The PDK used here is ASAP7 with modified .lib files: the timing, capacitance and power values were changed, while the .lef, .gds and wire RC files are unchanged. All results below are for the modified .lib, and differ from what the original PDK gives.

===== src/rtl/usb_fs_nb_in_buf.sv =====
// IN-endpoint packet store: flop-based packet buffers plus per-endpoint descriptors served to the IN PE.
// Optional per-endpoint sent-packet counters are enabled by defining USB_IN_BUF_SENT_CNT_EN.
module usb_fs_nb_in_buf #(
   parameter int unsigned  NumInEps         = 12,
   parameter int unsigned  MaxInPktSizeByte = 32,
   parameter int unsigned  NumBufs          = 8,
   localparam int unsigned PktW             = $clog2(MaxInPktSizeByte),
   localparam int unsigned SizeW            = PktW + 1,
   localparam int unsigned BufW             = $clog2(NumBufs)
) (
   input  logic                 clk_48mhz_i,
   input  logic                 rst_ni,
   input  logic                 link_reset_i,
   input  logic                 buf_we_i,
   input  logic [BufW+PktW-1:0] buf_waddr_i,
   input  logic [7:0]           buf_wdata_i,
   input  logic                 cfg_we_i,
   input  logic [3:0]           cfg_ep_i,
   input  logic [BufW-1:0]      cfg_buf_i,
   input  logic [SizeW-1:0]     cfg_size_i,
   input  logic                 cfg_rdy_i,
   output logic                 cfg_err_o,
   input  logic                 in_xact_starting_i,
   input  logic [3:0]           in_xact_start_ep_i,
   input  logic [3:0]           in_ep_current_i,
   input  logic [PktW-1:0]      in_ep_get_addr_i,
   input  logic                 in_ep_rollback_i,
   input  logic                 in_ep_xact_end_i,
   output logic [NumInEps-1:0]  in_ep_has_data_o,
   output logic [NumInEps-1:0]  in_ep_data_done_o,
   output logic [7:0]           in_ep_data_o,
   output logic [NumInEps-1:0]  rdy_o,
   output logic [NumInEps-1:0]  busy_o,
   output logic [NumInEps-1:0]  pkt_sent_o
`ifdef USB_IN_BUF_SENT_CNT_EN
   ,
   output logic [NumInEps*8-1:0] sent_cnt_o
`endif
);

   logic [7:0]            mem_q [NumBufs*MaxInPktSizeByte];
   logic [BufW-1:0]       buf_q [NumInEps];
   logic [SizeW-1:0]      size_q [NumInEps];
   logic [NumInEps-1:0]   rdy_q, rdy_d, busy_q, busy_d, pkt_sent_q, pkt_sent_d;
   logic [NumInEps-1:0]   cfg_sel, ep_end;
   logic                  cfg_err_q, cfg_ep_valid, cfg_busy, cfg_conflict, cfg_accept;
   logic [SizeW-1:0]      cfg_size_clamped;
   logic                  cur_valid;
   logic [BufW-1:0]       cur_buf;

   always_ff @(posedge clk_48mhz_i) begin
      if (buf_we_i) mem_q[buf_waddr_i] <= buf_wdata_i;
   end

   always_comb begin
      cur_valid = 1'b0;
      cur_buf   = '0;
      for (int e = 0; e < NumInEps; e++) begin
         if (in_ep_current_i == 4'(e)) begin
            cur_valid = 1'b1;
            cur_buf   = buf_q[e];
         end
      end
   end

   // Zero-latency read: the PE's own output register is the only pipeline stage.
   assign in_ep_data_o = cur_valid ? mem_q[{cur_buf, in_ep_get_addr_i}] : 8'h00;

   assign cfg_ep_valid     = cfg_ep_i < 4'(NumInEps);
   assign cfg_busy         = |(cfg_sel & busy_q);
   assign cfg_conflict     = in_ep_xact_end_i && (cfg_ep_i == in_ep_current_i);
   assign cfg_accept       = cfg_we_i && cfg_ep_valid && !cfg_busy && !cfg_conflict;
   assign cfg_size_clamped = (cfg_size_i > SizeW'(MaxInPktSizeByte)) ?
                             SizeW'(MaxInPktSizeByte) : cfg_size_i;

   for (genvar gi = 0; gi < NumInEps; gi++) begin : g_ep
      logic sel_cur, busy_set, busy_clr;
      assign sel_cur     = (in_ep_current_i == 4'(gi));
      assign cfg_sel[gi] = (cfg_ep_i == 4'(gi));
      assign busy_set    = in_xact_starting_i && (in_xact_start_ep_i == 4'(gi)) && rdy_q[gi];
      assign busy_clr    = sel_cur && (in_ep_xact_end_i || in_ep_rollback_i);
      assign ep_end[gi]  = in_ep_xact_end_i && sel_cur && busy_q[gi];

      // A new start beats a same-cycle end/rollback so back-to-back INs stay busy.
      assign busy_d[gi] = link_reset_i ? 1'b0 :
                          busy_set     ? 1'b1 :
                          busy_clr     ? 1'b0 : busy_q[gi];
      assign rdy_d[gi]  = link_reset_i                ? 1'b0 :
                          ep_end[gi]                  ? 1'b0 :
                          (cfg_accept && cfg_sel[gi]) ? cfg_rdy_i : rdy_q[gi];
      assign pkt_sent_d[gi] = ep_end[gi] && !link_reset_i;

      assign in_ep_data_done_o[gi] = sel_cur ? ({1'b0, in_ep_get_addr_i} >= size_q[gi]) : 1'b1;
   end

   always_ff @(posedge clk_48mhz_i or negedge rst_ni) begin
      if (!rst_ni) begin
         rdy_q      <= '0;
         busy_q     <= '0;
         pkt_sent_q <= '0;
         cfg_err_q  <= 1'b0;
         for (int e = 0; e < NumInEps; e++) begin
            buf_q[e]  <= '0;
            size_q[e] <= '0;
         end
      end else begin
         rdy_q      <= rdy_d;
         busy_q     <= busy_d;
         pkt_sent_q <= pkt_sent_d;
         cfg_err_q  <= cfg_we_i && !cfg_accept;
         for (int e = 0; e < NumInEps; e++) begin
            if (cfg_accept && cfg_sel[e]) begin
               buf_q[e]  <= cfg_buf_i;
               size_q[e] <= cfg_size_clamped;
            end
         end
      end
   end

   assign in_ep_has_data_o = rdy_q;
   assign rdy_o            = rdy_q;
   assign busy_o           = busy_q;
   assign pkt_sent_o       = pkt_sent_q;
   assign cfg_err_o        = cfg_err_q;

`ifdef USB_IN_BUF_SENT_CNT_EN
   logic [7:0] sent_cnt_q [NumInEps];

   always_ff @(posedge clk_48mhz_i or negedge rst_ni) begin
      if (!rst_ni) begin
         for (int e = 0; e < NumInEps; e++) sent_cnt_q[e] <= '0;
      end else begin
         for (int e = 0; e < NumInEps; e++) begin
            if (link_reset_i)       sent_cnt_q[e] <= '0;
            else if (pkt_sent_q[e]) sent_cnt_q[e] <= sent_cnt_q[e] + 8'd1;
         end
      end
   end

   for (genvar gi = 0; gi < NumInEps; gi++) begin : g_cnt
      assign sent_cnt_o[gi*8 +: 8] = sent_cnt_q[gi];
   end
`endif

endmodule


===== config.mk =====
export PLATFORM = asap7
export DESIGN_NAME = usb_fs_nb_in_buf
export DESIGN_NICKNAME = d
export VERILOG_FILES = /design/src/rtl/usb_fs_nb_in_buf.sv
export SDC_FILE = /design/constraint.sdc
export NUM_CORES = 2
export LEC_CHECK = 0
export BUFFER_PORTS_ARGS = -buffer_cell BUFx2_ASAP7_75t_R
export CELL_PAD_IN_SITES_DETAIL_PLACEMENT = 0
export CELL_PAD_IN_SITES_GLOBAL_PLACEMENT = 1
export CORE_MARGIN = 0.75
export CORE_UTILIZATION = 51
export CORNER = TC
export CTS_BUF_LIST = BUFx4_ASAP7_75t_R BUFx8_ASAP7_75t_R BUFx16f_ASAP7_75t_R
export DETAILED_ROUTE_END_ITERATION = 12
export GPL_TIMING_DRIVEN = 0
export PLACE_DENSITY = 0.85
export SLEW_MARGIN = 25
export SYNTH_ARGS = -nofsm -noshare
export SYNTH_HDL_FRONTEND = slang
export SYNTH_SLANG_ARGS = --single-unit
export TC_NLDM_LIB_FILES = /design/modified/asap7sc7p5t_AO_RVT_TT_nldm_211120.lib /design/modified/asap7sc7p5t_INVBUF_RVT_TT_nldm_220122.lib /design/modified/asap7sc7p5t_OA_RVT_TT_nldm_211120.lib /design/modified/asap7sc7p5t_SIMPLE_RVT_TT_nldm_211120.lib /design/modified/asap7sc7p5t_SEQ_RVT_TT_nldm_220123.lib

===== constraint.sdc =====
# times in ps, capacitances in fF
create_clock -name clk_48mhz_i -period 680 [get_ports clk_48mhz_i]
set_input_delay 204 -clock clk_48mhz_i [delete_from_list [all_inputs] [get_ports clk_48mhz_i]]
set_output_delay 204 -clock clk_48mhz_i [all_outputs]
set_load 0.5 [all_outputs]

===== asap7_excerpts/config.mk =====
# From asap7/config.mk (excerpt)
# A value set with ?= is a default, which the design's own settings replace.
export DONT_USE_CELLS          = *x1p*_ASAP7* *xp*_ASAP7*
export DONT_USE_CELLS          += SDF* ICG*
export PLACE_DENSITY ?= 0.60
export MIN_ROUTING_LAYER       ?= M2
export MIN_CLK_ROUTING_LAYER   ?= M4
export MAX_ROUTING_LAYER       ?= M7

===== asap7_excerpts/tech.lef =====
# From asap7/lef/asap7_tech_1x_201209.lef (excerpt)
LAYER M1
  TYPE ROUTING ;
  DIRECTION VERTICAL ;
  PITCH 0.036 ;
  WIDTH 0.018 ;
END M1
LAYER M2
  TYPE ROUTING ;
  DIRECTION HORIZONTAL ;
  WIDTH 0.018 ;
  PITCH 0.045 0.036 ;
END M2
LAYER M3
  TYPE ROUTING ;
  DIRECTION VERTICAL ;
  PITCH 0.036 ;
  WIDTH 0.018 ;
END M3
LAYER M4
  TYPE ROUTING ;
  DIRECTION HORIZONTAL ;
  PITCH 0.048 ;
  WIDTH 0.024 ;
END M4
LAYER M5
  TYPE ROUTING ;
  DIRECTION VERTICAL ;
  PITCH 0.048 ;
  WIDTH 0.024 ;
END M5
LAYER M6
  TYPE ROUTING ;
  DIRECTION HORIZONTAL ;
  PITCH 0.064 ;
  WIDTH 0.032 ;
END M6
LAYER M7
  TYPE ROUTING ;
  DIRECTION VERTICAL ;
  PITCH 0.064 ;
  WIDTH 0.032 ;
  TYPE ROUTING ;
  DIRECTION VERTICAL ;
END M7
# From asap7/lef/asap7sc7p5t_28_R_1x_220121a.lef (excerpt)
SITE asap7sc7p5t
  CLASS CORE ;
  SIZE 0.054 BY 0.270 ;
END asap7sc7p5t

===== asap7_excerpts/setRC.tcl =====
# From asap7/setRC.tcl (excerpt)
# Resistance in kohm and capacitance in fF, per um of wire. Final timing uses extracted values instead.
set_layer_rc -layer M2 -resistance 4.62311E-02 -capacitance 1.84542E-01
set_layer_rc -layer M3 -resistance 3.63251E-02 -capacitance 1.53955E-01
set_layer_rc -layer M4 -resistance 2.03083E-02 -capacitance 1.89434E-01
set_layer_rc -layer M5 -resistance 1.93005E-02 -capacitance 1.71593E-01
set_layer_rc -layer M6 -resistance 1.18619E-02 -capacitance 1.76146E-01
set_layer_rc -layer M7 -resistance 1.25311E-02 -capacitance 1.47030E-01
set_wire_rc -signal -resistance 3.23151E-02 -capacitance 1.73323E-01
set_wire_rc -clock -resistance 5.13971E-02 -capacitance 1.44549E-01

===== asap7_excerpts/modified/cells.lib =====
/* modified .lib (not the original values) */
/* Excerpt of the modified library that the flow read. Cells: for some kinds of gate, the type with
   the most instances after synthesis. It also covers part of the worst setup path after synthesis.
   Delay tables are given for some arcs of that path, cut to the rows and columns near its slews and
   loads. Of an arc's conditions, only those that set its delay on the path are kept. The other
   tables are samples, cut to their first index points. Units and nominal conditions, the same in
   each file, are given once. Everything else is left out. */
/* /design/modified/asap7sc7p5t_AO_RVT_TT_nldm_211120.lib (modified) */
library (asap7sc7p5t_AO_RVT_TT_nldm_211120) {
  delay_model : table_lookup;
  capacitive_load_unit (1,ff);
  leakage_power_unit : "1pW";
  time_unit : "1ps";
  voltage_unit : "1V";
  nom_voltage : 0.7;
  lu_table_template (delay_template_7x7_x1) {
    variable_1 : input_net_transition;
    variable_2 : total_output_net_capacitance;
  }
  power_lut_template (power_template_7x7_x1) {
    variable_1 : input_transition_time;
    variable_2 : total_output_net_capacitance;
  }
  cell (AO21x1_ASAP7_75t_R) {
    area : 0.08748;
    leakage_power () {
      value : 197.773;
    }
    pin (Y) {
      direction : output;
      function : "(A1 * A2) + (B)";
      timing () {
        related_pin : "A2";
        timing_sense : positive_unate;
        timing_type : combinational;
        cell_fall (delay_template_7x7_x1) {
          index_1 ("5, 10, 20");
          index_2 ("0.72, 1.44, 2.88");
          values ( \
            "17.7653, 20.6009, 25.5171", \
            "19.1016, 21.9405, 26.759", \
            "21.9383, 24.7694, 29.6738" \
          );
        }
      }
      internal_power () {
        related_pin : "B";
        when : "(!A1 * !A2)";
        rise_power (power_template_7x7_x1) {
          index_1 ("5, 10");
          index_2 ("0.72, 1.44, 2.88");
          values ( \
            "0.113201, 0.117741, 0.121458", \
            "0.108541, 0.112825, 0.116679" \
          );
        }
      }
    }
    pin (A1) {
      direction : input;
      capacitance : 0.45594;
    }
    pin (A2) {
      direction : input;
      capacitance : 0.467416;
    }
    pin (B) {
      direction : input;
      capacitance : 0.468004;
    }
  }
}
/* /design/modified/asap7sc7p5t_INVBUF_RVT_TT_nldm_220122.lib (modified) */
library (asap7sc7p5t_INVBUF_RVT_TT_nldm_211120) {
  lu_table_template (delay_template_7x7_x1) {
    variable_1 : input_net_transition;
    variable_2 : total_output_net_capacitance;
  }
  cell (BUFx2_ASAP7_75t_R) {
    area : 0.0729;
    leakage_power () {
      value : 189.632;
    }
    pin (Y) {
      direction : output;
      function : "A";
    }
    pin (A) {
      direction : input;
      capacitance : 0.609078;
    }
  }
  cell (BUFx6f_ASAP7_75t_R) {
    area : 0.1458;
    pin (Y) {
      direction : output;
      function : "A";
      timing () {
        related_pin : "A";
        timing_sense : positive_unate;
        timing_type : combinational;
        cell_rise (delay_template_7x7_x1) {
          index_1 ("5, 10");
          index_2 ("5.76, 11.52");
          values ( \
            "13.0039, 16.2358", \
            "14.3157, 17.5522" \
          );
        }
      }
    }
    pin (A) {
      direction : input;
      capacitance : 1.37127;
    }
  }
  cell (INVx1_ASAP7_75t_R) {
    area : 0.04374;
    leakage_power () {
      value : 111.015;
    }
    pin (Y) {
      direction : output;
      function : "!A";
    }
    pin (A) {
      direction : input;
      capacitance : 0.489743;
    }
  }
  cell (INVx4_ASAP7_75t_R) {
    area : 0.08748;
    pin (Y) {
      direction : output;
      function : "!A";
      timing () {
        related_pin : "A";
        timing_sense : negative_unate;
        timing_type : combinational;
        cell_fall (delay_template_7x7_x1) {
          index_1 ("10, 20, 40");
          index_2 ("2.88, 5.76, 11.52");
          values ( \
            "6.43252, 8.63672, 12.7399", \
            "8.42806, 11.3632, 15.8807", \
            "11.0382, 15.1424, 21.2204" \
          );
        }
      }
    }
    pin (A) {
      direction : input;
      capacitance : 1.8458;
    }
  }
}
/* /design/modified/asap7sc7p5t_OA_RVT_TT_nldm_211120.lib (modified) */
library (asap7sc7p5t_OA_RVT_TT_nldm_211120) {
  lu_table_template (delay_template_7x7_x1) {
    variable_1 : input_net_transition;
    variable_2 : total_output_net_capacitance;
  }
  cell (OA211x2_ASAP7_75t_R) {
    area : 0.11664;
    leakage_power () {
      value : 256.683;
    }
    pin (Y) {
      direction : output;
      function : "(A1 * B * C) + (A2 * B * C)";
      timing () {
        related_pin : "C";
        timing_sense : positive_unate;
        timing_type : combinational;
        when : "(A1 * A2 * B)";
        cell_fall (delay_template_7x7_x1) {
          index_1 ("10, 20, 40");
          index_2 ("2.88, 5.76");
          values ( \
            "23.9268, 27.5332", \
            "25.8597, 29.4494", \
            "30.1516, 33.7633" \
          );
        }
      }
    }
    pin (A1) {
      direction : input;
      capacitance : 0.47833;
    }
    pin (A2) {
      direction : input;
      capacitance : 0.50657;
    }
    pin (B) {
      direction : input;
      capacitance : 0.385936;
    }
    pin (C) {
      direction : input;
      capacitance : 0.396365;
    }
  }
}
/* /design/modified/asap7sc7p5t_SIMPLE_RVT_TT_nldm_211120.lib (modified) */
library (asap7sc7p5t_SIMPLE_RVT_TT_nldm_211120) {
  lu_table_template (delay_template_7x7_x1) {
    variable_1 : input_net_transition;
    variable_2 : total_output_net_capacitance;
  }
  power_lut_template (power_template_7x7_x1) {
    variable_1 : input_transition_time;
    variable_2 : total_output_net_capacitance;
  }
  cell (AND2x2_ASAP7_75t_R) {
    area : 0.08748;
    leakage_power () {
      value : 278.602;
    }
    pin (Y) {
      direction : output;
      function : "(A * B)";
    }
    pin (A) {
      direction : input;
      capacitance : 0.391494;
    }
    pin (B) {
      direction : input;
      capacitance : 0.426321;
    }
  }
  cell (AND4x1_ASAP7_75t_R) {
    area : 0.10206;
    pin (Y) {
      direction : output;
      function : "(A * B * C * D)";
      timing () {
        related_pin : "A";
        timing_sense : positive_unate;
        timing_type : combinational;
        cell_fall (delay_template_7x7_x1) {
          index_1 ("10, 20, 40");
          index_2 ("0.72, 1.44");
          values ( \
            "8.73554, 10.2077", \
            "10.5855, 12.0584", \
            "13.1488, 14.7185" \
          );
        }
      }
    }
    pin (A) {
      direction : input;
      capacitance : 0.481642;
    }
    pin (B) {
      direction : input;
      capacitance : 0.447542;
    }
    pin (C) {
      direction : input;
      capacitance : 0.444936;
    }
    pin (D) {
      direction : input;
      capacitance : 0.459901;
    }
  }
  cell (MAJx2_ASAP7_75t_R) {
    area : 0.13122;
    leakage_power () {
      value : 302.827;
    }
    pin (Y) {
      direction : output;
      function : "(A * B) + (A * C) + (B * C)";
      timing () {
        related_pin : "A";
        timing_sense : positive_unate;
        timing_type : combinational;
        cell_rise (delay_template_7x7_x1) {
          index_1 ("5, 10");
          index_2 ("1.44, 2.88, 5.76");
          values ( \
            "21.1523, 24.9057, 31.2787", \
            "22.5922, 26.3381, 32.7108" \
          );
        }
      }
    }
    pin (A) {
      direction : input;
      capacitance : 0.45419;
    }
    pin (B) {
      direction : input;
      capacitance : 0.85706;
    }
    pin (C) {
      direction : input;
      capacitance : 0.728848;
    }
  }
  cell (NAND2x1_ASAP7_75t_R) {
    area : 0.08748;
    leakage_power () {
      value : 135.941;
    }
    pin (Y) {
      direction : output;
      function : "(!A) + (!B)";
      timing () {
        related_pin : "A";
        timing_sense : negative_unate;
        timing_type : combinational;
        cell_rise (delay_template_7x7_x1) {
          index_1 ("5, 10");
          index_2 ("0.72, 1.44, 2.88");
          values ( \
            "7.67905, 9.87256, 14.1509", \
            "8.94845, 11.214, 15.478" \
          );
        }
      }
    }
    pin (A) {
      direction : input;
      capacitance : 0.980281;
    }
    pin (B) {
      direction : input;
      capacitance : 0.980428;
    }
  }
  cell (NOR2x1_ASAP7_75t_R) {
    area : 0.08748;
    leakage_power () {
      value : 218.287;
    }
    pin (Y) {
      direction : output;
      function : "(!A * !B)";
      timing () {
        related_pin : "A";
        timing_sense : negative_unate;
        timing_type : combinational;
        cell_rise (delay_template_7x7_x1) {
          index_1 ("5, 10, 20");
          index_2 ("0.72, 1.44");
          values ( \
            "9.21118, 11.9957", \
            "10.7035, 13.51", \
            "13.0728, 16.1957" \
          );
        }
      }
      internal_power () {
        related_pin : "B";
        rise_power (power_template_7x7_x1) {
          index_1 ("5, 10, 20");
          index_2 ("0.72, 1.44, 2.88");
          values ( \
            "0.182465, 0.186041, 0.18861", \
            "0.17668, 0.182182, 0.183709", \
            "0.172708, 0.17564, 0.178898" \
          );
        }
      }
    }
    pin (A) {
      direction : input;
      capacitance : 1.1015;
    }
    pin (B) {
      direction : input;
      capacitance : 1.1189;
    }
  }
  cell (OR3x1_ASAP7_75t_R) {
    area : 0.08748;
    leakage_power () {
      value : 230.173;
    }
    pin (Y) {
      direction : output;
      function : "(A) + (B) + (C)";
    }
    pin (A) {
      direction : input;
      capacitance : 0.621084;
    }
    pin (B) {
      direction : input;
      capacitance : 0.580715;
    }
    pin (C) {
      direction : input;
      capacitance : 0.581015;
    }
  }
  cell (OR5x1_ASAP7_75t_R) {
    area : 0.11664;
    pin (Y) {
      direction : output;
      function : "(A) + (B) + (C) + (D) + (E)";
      timing () {
        related_pin : "E";
        timing_sense : positive_unate;
        timing_type : combinational;
        cell_fall (delay_template_7x7_x1) {
          index_1 ("5, 10, 20");
          index_2 ("0.72, 1.44");
          values ( \
            "36.3426, 39.9886", \
            "37.2241, 40.8408", \
            "38.7318, 42.3527" \
          );
        }
      }
    }
    pin (A) {
      direction : input;
      capacitance : 0.542494;
    }
    pin (B) {
      direction : input;
      capacitance : 0.49315;
    }
    pin (C) {
      direction : input;
      capacitance : 0.491406;
    }
    pin (D) {
      direction : input;
      capacitance : 0.492068;
    }
    pin (E) {
      direction : input;
      capacitance : 0.531241;
    }
  }
  cell (TIEHIx1_ASAP7_75t_R) {
    area : 0.04374;
    leakage_power () {
      value : 2.1044;
    }
    pin (H) {
      direction : output;
      function : "1";
    }
  }
  cell (XOR2x2_ASAP7_75t_R) {
    area : 0.16038;
    leakage_power () {
      value : 303.905;
    }
    pin (Y) {
      direction : output;
      function : "(A * !B) + (!A * B)";
      timing () {
        related_pin : "A";
        timing_sense : positive_unate;
        timing_type : combinational;
        when : "!B";
        cell_rise (delay_template_7x7_x1) {
          index_1 ("5, 10, 20");
          index_2 ("1.44, 2.88, 5.76");
          values ( \
            "13.4384, 15.7175, 19.6235", \
            "14.1422, 16.4197, 20.3257", \
            "15.4471, 17.714, 21.6063" \
          );
        }
      }
    }
    pin (A) {
      direction : input;
      capacitance : 0.764295;
    }
    pin (B) {
      direction : input;
      capacitance : 0.806786;
    }
  }
}
/* /design/modified/asap7sc7p5t_SEQ_RVT_TT_nldm_220123.lib (modified) */
library (asap7sc7p5t_SEQ_RVT_TT_nldm_220123) {
  lu_table_template (delay_template_7x7) {
    variable_1 : input_net_transition;
    variable_2 : total_output_net_capacitance;
  }
  power_lut_template (passive_power_template_7x1) {
    variable_1 : input_transition_time;
  }
  cell (DFFHQNx1_ASAP7_75t_R) {
    area : 0.2916;
    leakage_power () {
      value : 381.363;
    }
    pin (QN) {
      direction : output;
      function : "IQN";
      timing () {
        related_pin : "CLK";
        timing_sense : non_unate;
        timing_type : rising_edge;
        cell_rise (delay_template_7x7) {
          index_1 ("5, 10");
          index_2 ("0.72, 1.44");
          values ( \
            "42.6659, 47.1002", \
            "44.2363, 48.6756" \
          );
        }
      }
    }
    pin (CLK) {
      direction : input;
      capacitance : 0.43201;
      internal_power () {
        when : "(!D * !QN)";
        fall_power (passive_power_template_7x1) {
          index_1 ("5, 10");
          values ( \
            "0.780418, 0.775751" \
          );
        }
      }
    }
    pin (D) {
      direction : input;
      capacitance : 0.508528;
    }
    ff (IQN,IQNN) {
      clocked_on : "CLK";
      next_state : "!D";
    }
  }
}

# results with the modified .lib
# The excerpt's cells in the synthesized netlist

Instances and area:

| library cell                  | number | total area (sq um) |
|---|---|---|
| AO21x1                        | 2,480  | 216.950 |
| DFFHQNx1                      | 2,048  | 597.197 |
| NOR2x1                        | 1,975  | 172.773 |
| BUFx2                         | 1,100  | 80.190 |
| NAND2x1                       | 935    | 81.794 |
| INVx1                         | 603    | 26.375 |
| AND2x2                        | 578    | 50.563 |
| OA211x2                       | 569    | 66.368 |
| OR3x1                         | 71     | 6.211 |
| MAJx2                         | 36     | 4.724 |
| AND4x1                        | 24     | 2.449 |
| BUFx6f                        | 12     | 1.750 |
| OR5x1                         | 11     | 1.283 |
| XOR2x2                        | 4      | 0.642 |
| INVx4                         | 1      | 0.087 |
| TIEHIx1                       | 1      | 0.044 |
| types not in the excerpt (30) | 1,188  | 178.722 |
| all cells                     | 11,636 | 1,488.122 |

# Slew, load and delay along the worst setup path after synthesis

Ideal clock, no wire load.

Path type: input port to output port
Input arrival: 204.0 ps

Arc by arc:

| library cell | timing arc | transitions | slew at the input (ps) | fanout | load capacitance (fF) | cell delay (ps) | arrival at the output (ps) |
|---|---|---|---|---|---|---|---|
| BUFx6f       | A->Y       | rise->rise  | 0.0                    | 9      | 7.88                  | 12.9            | 216.9 |
| INVx4        | A->Y       | rise->fall  | 12.0                   | 3      | 2.43                  | 6.5             | 223.4 |
| BUFx6f       | A->Y       | fall->fall  | 6.4                    | 10     | 5.78                  | 14.1            | 237.5 |
| OR5x1        | E->Y       | fall->fall  | 8.6                    | 1      | 0.48                  | 35.8            | 273.3 |
| AND4x1       | A->Y       | fall->fall  | 11.5                   | 1      | 0.45                  | 8.5             | 281.7 |
| AO21x2       | A1->Y      | fall->fall  | 3.8                    | 4      | 2.23                  | 24.3            | 306.1 |
| OA211x2      | C->Y       | fall->fall  | 13.2                   | 6      | 3.31                  | 25.1            | 331.1 |
| BUFx6f       | A->Y       | fall->fall  | 12.3                   | 10     | 4.12                  | 14.8            | 345.9 |
| AO32x1       | A1->Y      | fall->fall  | 7.2                    | 1      | 0.47                  | 24.5            | 370.4 |
| AO21x1       | A2->Y      | fall->fall  | 9.7                    | 1      | 0.57                  | 18.4            | 388.8 |
| OA21x2       | A2->Y      | fall->fall  | 8.5                    | 1      | 0.50                  | 12.6            | 401.4 |

Arrival time: 401.4 ps
Required time: 476.0 ps
Path slack: 74.6 ps

# results with the modified .lib
==> summary.txt <==
Sequence of cells on the critical path = BUFx6f, BUFx12f, BUFx12f, AND2x4, BUFx3, BUFx2, AO221x1, OA221x2, AOI21x1, AO32x1, AO21x1, OA21x2, BUFx2
Tcrit/Tclk final = 103%
I/O pin count = 120
Slew @ Worst Pin = 186 ps
Skew-Pair Late Insertion Delay = 95 ps
Storage element area = 652 sq um
Nets = 12087
Highest clock rate = 1420 MHz
Critical R2R Capture = size_q[49]
Layout cell share with drive strength beyond 1 = 26.3%
CTS clk-pin slew, worst paths = 17 ps
Hold Path Depth = 2
Total track usage = 18.9%
Top cells by area, synth = DFFHQNx1, AO21x1, NOR2x1
Core area = 2900 sq um
Final worst setup slack = -22.7 ps
Maximum VDD drop = 4.65 mV
Failing checks = setup timing
Yosys top cell area share = 40.1%
Grt total ovfl = 0
Max-slew headroom = 42.0%
Routed WL = 51000 um
RSZ-0062 raised after global routing = yes
Cts bufs inserted = 108
RR Startpoint = busy_o[11]
CP bufs+invs = 6
DP HPWL = 37400 um
Iteration-0 DRC Markers = 3408
Routed wl M4 = 9020 um
# diodes = 0
CP Depth = 13
Kind of critical path = input port to output pin
Sequential fraction of the synthesis area = 43.8%
Final Hold Viols = 0
Maxcap violations = 0
Final setup vio count = 9
Die Wd = 55.5 um
Status = finished with violations
Ys flop type = DFFHQNx1
Cell taking the most area after synthesis = DFFHQNx1
CP delay by family, top = compound AO/OA/AOI/OAI gates
Total Power = 10.4 mW
Wire length on M2 = 15600 um
PwrDens = 6570 nW/um^2
CTS Hold Bufs = 0
Mapped Cells = 11636
Initial Util = 51.3%
Setup Slack @ Placement = -77.1 ps
Top sig layer = M7
Filler cells = 14677
CP peak stage delay = 40 ps
Synthesized area = 1490 sq um
CP max FO = 10
Max-slew violations = 0
Hold Path Class = flop to flop
Detail Route M3 WL = 23400 um
H-tree depth = 3
Vias post-DR = 114824
FP Rows = 199
TritonCTS clock tree = built
Multi-input gate area = 724 sq um
Ys Warns = 1
Post-DRT Antenna Nets = 0
Worst r2r path cells = 8
CTS Buffer Depth = 4
DR pass1 iterations = 6
Reg2Reg Setup Slack = 405 ps
Post-synth ARST share = 6.61%
Netlist cell types = 46
IO Port Bufs = 108
Accumulated negative setup slack = -157 ps
Largest net degree at the start of global routing = 61
Vias in the first global route = 94900
Area delta synth->final = 6.16%
Post-layout min period = 703 ps
Die H = 55.5 um
Die area = 3080 sq um
Worst EP required = 476 ps
Leak pwr = 2500 nW
Slowest-stage cell, CP = AO221x1
WL/cell = 4.01 um
Global-route wire length before repair = 67900 um
Average size of a mapped cell = 0.128 sq um
Startpoint Class = input port
Clock root buffer = BUFx16f
# DRC = 0
CP Capture Type = output pin
CTS sink count = 2193
Post-synthesis register bit count = 2193
Clk_skew = 5.61 ps
Worst hold start = mem_q[51][3]
Post-DR vias/cell = 9.03
WP data arrival = 499 ps
Worst hold endpoint = mem_q[51][3]
Placer Congestion = 0.678
-- flip-flops by register name (all words and copies together) (netlist names) --
name and cells:
mem_q 2048, size_q 72, buf_q 36, busy_o 12
in_ep_has_data_o 12, pkt_sent_o 12, cfg_err_o 1
-- cells in the mapped netlist, drive strengths merged, types with 14 or more instances --
cell type  count
AND2         579
AND3         151
AND4          24
AO21        2481
AO22         138
AO221         95
AO33          42
AOI21         27
AOI211        15
BUF         1159
DFFASRHQN    145
DFFHQN      2048
INV          606
MAJ           36
NAND2        947
NOR2        2004
OA21         227
OA211        569
OA22          19
OA221         14
OA33          85
OAI21         18
OR2           45
OR3           71
OR4           60
-- cells by family (layout without fill, tap and decap cells) --
kind of cell / after synthesis / count (layout) / share of synthesized area (%)
other cells: 1 / 145 / 0.00294
fa+ha+maj: 36 / 36 / 0.317
simple gates: 3895 / 3895 / 23.2
buf+inv: 1765 / 2106 / 7.58
flops: 2193 / 2193 / 43.8
xor+xnor: 4 / 4 / 0.0431
compound gates: 3742 / 3742 / 25.1
-- layer usage --
metal / vias up / track usage (%)
M4: 1384 / 9.77
M3: 10967 / 36.9
M6: 12 / 0.406
M2: 62861 / 39.8
M1: 39451 / -
M5: 149 / 6.21
M7: - / 0.134
-- worst max path at each step --
stage	start	end
global placement	in_ep_get_addr_i[2]	in_ep_data_o[7]
global route	in_ep_get_addr_i[0]	in_ep_data_o[6]
floorplan	in_ep_current_i[2]	in_ep_data_o[0]
detailed placement	in_ep_get_addr_i[2]	in_ep_data_o[7]
finish	in_ep_get_addr_i[1]	in_ep_data_o[5]
CTS	in_ep_get_addr_i[0]	in_ep_data_o[5]
-- stage by stage --
| stage | cell area [sq um] | utilization, % | hold slack [ps] | cells |
|---|---|---|---|---|
| CTS | 1580 | 54.3 | 50.5 | 12704 |
| global placement | 1520 | 52.4 | 50.6 | 12487 |
| global route | 1580 | 54.4 | 52.4 | 12720 |
| detailed placement | 1520 | 52.4 | 50.0 | 12489 |
| floorplan | 1490 | - | 49.0 | 11780 |
| finish | 1580 | 54.4 | 50.4 | 12720 |
-- repair_timing --
item                                    4_1_cts  5_1_grt
gates resized for setup                     305       48
pin swaps                                    14       16
setup buffers                                18       13
endpoints found under the setup margin        9        8
gates cloned                                  2        3
-- cell type report --
| cell class | count | share of cell area, % |
|---|---|---|
| buffer | 1159 | 5.96 |
| multi-input combinational | 7677 | 45.8 |
| timing repair buffer | 146 | 0.816 |
| clock buffer | 118 | 2.37 |
| tap | 599 | 1.11 |
| clock inverter | 77 | 0.557 |
| tie | 145 | 0.401 |
| sequential | 2193 | 41.3 |
| inverter | 606 | 1.70 |
-- worst register-to-register path: stages, from the launching register on --
cell and delay [ps]:
DFFASRHQNx1 65, OR3x1 27, AO21x1 19, AO21x1 25
AND4x1 12, BUFx3 21, NAND2x2 31, BUFx2 37
OA21x2 22
-- power breakdown --
| group | internal [mW] | switching, mW | total (mW) |
|---|---|---|---|
| clock network | 1.26 | 1.35 | 2.61 |
| registers | 5.91 | 0.268 | 6.18 |
| logic | 0.883 | 0.695 | 1.58 |
-- cells in the final DEF (no fill, tap or decap), types with 11 or more instances in the layout --
cell type / Yosys / routed
OA33x2: 85 / 85
OA21x2: 227 / 227
NOR2x1: 1975 / 1974
BUFx6f: 12 / 40
DFFHQNx1: 2048 / 2048
MAJx2: 36 / 36
INVx1: 603 / 610
OR2x2: 44 / 44
AND2x2: 578 / 576
OA211x2: 569 / 569
TIEHIx1: 1 / 145
AOI211x1: 15 / 15
OAI21x1: 18 / 18
BUFx4f: 7 / 51
OA221x2: 14 / 14
INVx4: 1 / 15
INVx5: 0 / 16
DFFASRHQNx1: 145 / 145
BUFx16f: 0 / 117
AND4x1: 24 / 24
BUFx3: 40 / 125
BUFx12f: 0 / 22
OA22x2: 19 / 19
AO33x2: 42 / 42
BUFx2: 1100 / 1062
AND3x1: 151 / 151
AO22x2: 0 / 16
INVx2: 1 / 15
NAND2x1: 935 / 934
AOI21x1: 27 / 27
NOR2x2: 29 / 30
INVx3: 1 / 14
OR4x1: 60 / 59
AO221x1: 95 / 87
OR5x1: 11 / 11
AO21x1: 2480 / 2476
NAND2x2: 12 / 13
OR3x1: 71 / 71
AO22x1: 138 / 122
No activity file was read; power rests on OpenSTA's default activity.
